===== src/rtl/fft_stage_seq.sv =====
// fft_stage_seq: sequencing controller for one single-delay-feedback FFT butterfly stage.
// Optional macro FFT_STAGE_SEQ_OVERRUN_CHK_EN: ignore overrun alert_in and raise a sticky err.
module fft_stage_seq #(
    parameter int FRAME_LEN = 4,
    parameter int BF_LAT    = 1,
    parameter int MUL_LAT   = 2,
    parameter int TW_W      = ($clog2(FRAME_LEN / 2) < 1) ? 1 : $clog2(FRAME_LEN / 2)
) (
    input  logic            clk,
    input  logic            rst,
    input  logic            alert_in,
    output logic            mux_sel,
    output logic            bf_en,
    output logic            mul_en,
    output logic [TW_W-1:0] tw_idx,
    output logic            alert_out,
    output logic            busy,
    output logic            err
);

    localparam int HALF  = FRAME_LEN / 2;
    localparam int CNT_W = $clog2(FRAME_LEN);

    localparam logic [CNT_W-1:0] CNT_LAST  = CNT_W'(FRAME_LEN - 1);
    localparam logic [CNT_W-1:0] CNT_HALF  = CNT_W'(HALF);
    localparam logic [CNT_W-1:0] HALF_LAST = CNT_W'(HALF - 1);
    localparam logic [TW_W-1:0]  TW_LAST   = TW_W'(HALF - 1);

    typedef enum logic [1:0] {
        IDLE  = 2'd0,
        RUN   = 2'd1,
        FLUSH = 2'd2
    } state_t;

    state_t             state;
    logic [CNT_W-1:0]   cnt;
    logic               prev;
    logic [BF_LAT-1:0]  bf_pipe;
    logic [MUL_LAT-1:0] al_pipe;
    logic               mul_en_d;
    logic [TW_W-1:0]    tw_last;
    logic               mul_rise;

`ifdef FFT_STAGE_SEQ_OVERRUN_CHK_EN
    logic err_q;
`endif

    // prev marks a frame that follows another directly; its first half drains the previous frame.
    always_ff @(posedge clk) begin
        if (rst) begin
            state <= IDLE;
            cnt   <= '0;
            prev  <= 1'b0;
`ifdef FFT_STAGE_SEQ_OVERRUN_CHK_EN
            err_q <= 1'b0;
`endif
        end else begin
            case (state)
                IDLE: begin
                    if (alert_in) begin
                        state <= RUN;
                        cnt   <= '0;
                    end
                end
                RUN: begin
                    if (cnt == CNT_LAST) begin
                        cnt <= '0;
                        if (alert_in) begin
                            prev <= 1'b1;
                        end else begin
                            state <= FLUSH;
                        end
                    end else if (alert_in) begin
`ifdef FFT_STAGE_SEQ_OVERRUN_CHK_EN
                        err_q <= 1'b1;
                        cnt   <= cnt + 1'b1;
`else
                        cnt   <= '0;
                        prev  <= 1'b1;
`endif
                    end else begin
                        cnt <= cnt + 1'b1;
                    end
                end
                FLUSH: begin
                    if (alert_in) begin
                        state <= RUN;
                        cnt   <= '0;
                        prev  <= 1'b1;
                    end else if (cnt == HALF_LAST) begin
                        state <= IDLE;
                        cnt   <= '0;
                        prev  <= 1'b0;
                    end else begin
                        cnt <= cnt + 1'b1;
                    end
                end
                default: begin
                    state <= IDLE;
                    cnt   <= '0;
                    prev  <= 1'b0;
                end
            endcase
        end
    end

    assign bf_en   = (state == RUN) && (cnt >= CNT_HALF);
    assign mux_sel = (state == FLUSH) || ((state == RUN) && (cnt < CNT_HALF) && prev);

    assign mul_en   = bf_pipe[BF_LAT-1];
    assign mul_rise = mul_en && !mul_en_d;

    // Twiddle index restarts at each new mul_en run and holds between runs.
    always_comb begin
        tw_idx = tw_last;
        if (mul_en) begin
            if (!mul_en_d || (tw_last == TW_LAST)) begin
                tw_idx = '0;
            end else begin
                tw_idx = tw_last + 1'b1;
            end
        end
    end

    always_ff @(posedge clk) begin
        if (rst) begin
            bf_pipe  <= '0;
            al_pipe  <= '0;
            mul_en_d <= 1'b0;
            tw_last  <= '0;
        end else begin
            bf_pipe[0] <= bf_en;
            for (int i = 1; i < BF_LAT; i++) begin
                bf_pipe[i] <= bf_pipe[i-1];
            end
            al_pipe[0] <= mul_rise;
            for (int i = 1; i < MUL_LAT; i++) begin
                al_pipe[i] <= al_pipe[i-1];
            end
            mul_en_d <= mul_en;
            tw_last  <= tw_idx;
        end
    end

    assign alert_out = al_pipe[MUL_LAT-1];
    assign busy      = (state != IDLE) || (|bf_pipe) || (|al_pipe);

`ifdef FFT_STAGE_SEQ_OVERRUN_CHK_EN
    assign err = err_q;
`else
    assign err = 1'b0;
`endif

endmodule


===== config.mk =====
export PLATFORM = asap7
export DESIGN_NAME = fft_stage_seq
export DESIGN_NICKNAME = d
export VERILOG_FILES = /design/src/rtl/fft_stage_seq.sv
export SDC_FILE = /design/constraint.sdc
export NUM_CORES = 1
export LEC_CHECK = 0
export ABC_AREA = 0
export BUFFER_PORTS_ARGS = -buffer_cell BUFx2_ASAP7_75t_R
export CELL_PAD_IN_SITES_DETAIL_PLACEMENT = 1
export CELL_PAD_IN_SITES_GLOBAL_PLACEMENT = 2
export CORE_AREA = 1 1 6 6.2
export CORNER = BC
export CTS_CLUSTER_DIAMETER = 8
export DETAILED_ROUTE_END_ITERATION = 16
export DIE_AREA = 0 0 7 7.2
export PLACE_DENSITY = 0.65
export REMOVE_ABC_BUFFERS = 1
export SYNTH_ARGS = -nofsm -noshare
export SYNTH_HDL_FRONTEND = slang
export SYNTH_SLANG_ARGS = --single-unit

===== constraint.sdc =====
# times in ps, capacitances in fF
create_clock -name clk -period 230 [get_ports clk]
set_input_delay 23 -clock clk [delete_from_list [all_inputs] [get_ports clk]]
set_output_delay 23 -clock clk [all_outputs]
set_load 5 [all_outputs]

Yosys cells after proc, flatten, opt, wreduce, memory -nomap -nowiden
Index checks and enable logic that the tools add are counted.
W data, S select, Z words.
{ "totals": {"ff_bits": 10, "input_bits": 3, "output_inout_bits": 7, "elab_cells": 53} }
{ "op_classes": {"n_addsub": 2, "order_cmp": 2, "n_eq_ne": 9, "mux": 18, "n_bitwise": 1, "n_reduce_logical": 14} }
{ "ops": {"columns": ["cell", "count"], "rows": [
  ["$mux W2", 10],
  ["$pmux W2 S3", 2],
  ["$ne A2 B2 Y1 const B", 4],
  ["$mux W1", 5],
  ["$eq A2 B1 Y1 const B", 2],
  ["$eq A2 B2 Y1 const B", 2],
  ["$logic_and A1 B1 Y1", 4],
  ["$logic_or A1 B1 Y1", 4],
  ["$reduce_and A4 Y1", 1],
  ["$ne A3 B3 Y1 const B", 1],
  ["$pmux W1 S3", 1],
  ["$reduce_and A3 Y1", 1],
  ["$add A2 B1 Y2 const B", 1],
  ["$ge A2 B2 Y1 const B", 1],
  ["$logic_not A2 Y1", 1],
  ["$lt A2 B2 Y1 const B", 1],
  ["$reduce_bool A2 Y1", 1],
  ["$reduce_or A2 Y1", 1],
  ["$add A1 B1 Y1 const B", 1],
  ["$logic_not A1 Y1", 1],
  ["$not A1 Y1", 1]
]} }

Longest topological paths before layout
{ "depth": {"ltp_word": 4, "ltp_mapped": 4, "depth_no_buf": 3} }

Worst setup path after synthesis
OpenSTA, ideal clock, no wires.
{ "synth_timing": {"kind": "register to output", "from": "register state[0]", "to": "output port mux_sel", "arrival_ps": 113.6, "required_time_ps": 207.0, "slack_ps": 93.4, "stages_incl_launch_ff": 5, "path_buffers": 1, "path_cell_list": "DFFHQNx1 -> BUFx6f -> INVx4 -> AND4x1 -> AO21x1"} }
{ "synth_via": {"elab_chain_cells": 4, "word_cells_on_any_way": 5, "cone_classes": "eq/ne: 2; reduce/logical: 3"} }
{ "synth_lines": {"columns": ["element", "line", "rtl"], "rows": [
  ["from (decl)", "35", "state_t state;"],
  ["from (signal assigned)", "51", "state <= IDLE;"],
  ["from (signal assigned)", "61", "state <= RUN;"],
  ["from (signal assigned)", "71", "state <= FLUSH;"],
  ["$eq A2 B1 Y1", "108", "assign mux_sel = (state == FLUSH) || ((state == RUN) && (cnt < CNT_HALF) && prev);"],
  ["$logic_and A1 B1 Y1 (2 in a row)", "108", null],
  ["$logic_or A1 B1 Y1 (*)", "108", null],
  ["to (decl)", "12", "output logic mux_sel,"]
]} }
Every way passes the cells marked *; elsewhere a longest branch is shown, timed or not.

Final worst setup path
Same ends and word-level chain as after synthesis.

==> flow_summary.yaml <==
job:
  drv_cap: 0
synthesis:
  postSynthAreaPerCell_um2: 0.123
  synth_seq_cells: 10
  synthCells: 58
  netlist_area_um2: 7.13
  yosys_warnings: 1
  ys_types: 20
  synth-seq-area-share_pct: 40.9
die:
  dieArea_um2: 50.4
  die_w_um: 7
  core_um2: 24.1
  start_util_pct: 29.5
  fp.dieH_um: 7.20
  num_io_pins: 10
  placementRows: 18
cells_and_area:
  final_area_um2: 8.54
  diodes: 0
  mostFrequentLayoutCells: "BUFx2 (11), DFFHQNx1 (10), INVx1 (8), AO21x1 (5), NOR2x1 (5)"
  area_growth_pct: 19.8
  nets: 70
  fin_cells: 101
  drive_gt1_share_pct: 38.5
  final_util_pct: 35.4
  final_common_cell: "BUFx2"
detailed_routing:
  drt-vias-per-instance: 4.56
  avgRoutedWirePerCell_um: 1.13
  wl_m2_um: 50
  postRouteAntennaNets: 0
  first_pass_iters: 2
  drc_errors: 0
  drt_wl_total_um: 114
  wl_m4_um: 5
  first_iter_violations: 10
  wl_m3_um: 49
  vias: 461
place:
  pre_cts_slack_ps: 74.4
  dpl.hpwl_um: 86.7
  portBuffers: 8
  gp_congestion: 0.460
  post-place-cells: 98
  dpl_cell_area_um2: 8.33
worst_setup_path:
  cpPeakStageDelay_ps: 68
  endpoint_kind: "output port"
  critPathKind: "flop to output port"
  ff2ff_setup_slack_ps: 85
  slowest_stage: "DFFHQNx1"
  crit_buf_inv: 2
  crit_required_ps: 207
  path_cells: "INVx4 > AND4x1 > AO21x1 > BUFx2"
  cp-start-kind: "flop"
  crit_fanout: 12
  cp_top_family: "flip-flops"
  arrival_ps: 165
clock_tree:
  clkTransAtPathRegs_ps: 13
  root_buffer: "BUFx2"
  clock_latency_ps: 28
  cts_buffer_depth: 2
  cts_tree: "built"
  cts-hold-fix-buffers: 0
  h-tree-depth: 1
  cts_buffers: 3
  cts_setup_buffers: 0
  post_cts_resized: 0
  cts_sinks: 10
global_routing:
  grt_pass1_vias: 479
  grtUsageTotal_pct: 3.20
  grt-ovfl-total: 0
  grt_pass1_wl_um: 196
  grt_max_degree: 13
sta:
  hold_violations: 0
  finalSetupViolCount: 0
  hold_ws_ps: 6.54
  post-route-min-period_ps: 188
  rsz0062_at_grt: "no"
  fmax_mhz: 5310
  worst_slack_ps: 41.6
  fin_worst_skew_ps: 1.25
  period_share_pct: 81.9
  tightest_slew_ps: 81.3
  drv_slew: 0
  slew_headroom_pct: 74.6
  setup_tns_ps: 0
power_and_ir_drop:
  power.total_mw: 0.122
  peakVddDrop_uv: 3610
  p_leak_nw: 4.92
  powerDensity_mw_per_mm2: 14300
status:
  status: "completed"
worst_hold_path:
  hold_class: "input pin to flop"
[synthesized netlist by cell type]
master    number  area share (%)
AND2x2         2             2.5
AND3x1         3             3.7
AND4x1         1             1.4
AND5x1         1             1.6
AO21x1         5             6.1
AOI21x1        1             1.6
BUFx2          2             2.0
BUFx6f         2             4.1
DFFHQNx1      10              41
INVx1          8             4.9
INVx4          2             2.5
NAND2x1        3             3.7
NOR2x1         5             6.1
OA211x2        4             6.5
OA21x2         3             4.3
OR2x2          2             2.5
OR3x1          1             1.2
OR4x1          1             1.4
TIELOx1        1            0.61
XOR2x2         1             2.2
[cells by family (layout without fill, tap and decap cells)]
group,count (synthesis),after routing,synth area share [%]
other,1,1,0.613
xor gates and xnor gates,1,1,2.25
and+or+nand+nor,19,19,24.1
buffers and inverters,14,21,13.5
DFF,10,10,40.9
AOI/OAI and AO/OA,13,13,18.6
[cell type report]
type / count / area [um2]
fill: 157 / 15.6
multi-input combinational: 33 / 3.21
sequential: 10 / 2.92
tap: 36 / 1.05
timing repair buffer: 8 / 0.583
inverter: 10 / 0.525
clock buffer: 3 / 0.219
tie: 1 / 0.0437
[registers in the layout, summed over array words and instances, names as in the netlist]
register  count
al_pipe       2
cnt           2
mul_en        1
mul_en_d      1
prev          1
state         2
tw_last       1
[path summary, 6_finish.rpt]
check,start,end,cells past startpoint
min reg2reg,al_pipe[0],al_pipe[1],1
max,state[0],mux_sel,4
max reg2reg,state[0],cnt[0],3
min,rst,tw_last,2
[report_power, final]
part	internal, mW	switching, mW	leakage, nW
clock network	0.0176	0.0209	0.130
registers	0.0671	0.00302	1.64
logic	0.00738	0.00633	3.15
[metal layers]
| metal | global-route usage [%] | vias to the layer above | part of all wire [%] |
|---|---|---|---|
| M1 | - | 200 | - |
| M2 | 6.68 | 230 | 44 |
| M3 | 5.65 | 22 | 43 |
| M4 | 0.820 | 9 | 4.4 |
| M5 | 2.76 | 0 | 7.9 |
| M6 | 0 | 0 | 0 |
| M7 | 0 | - | 0 |
Power figures use the tool's default switching activity.
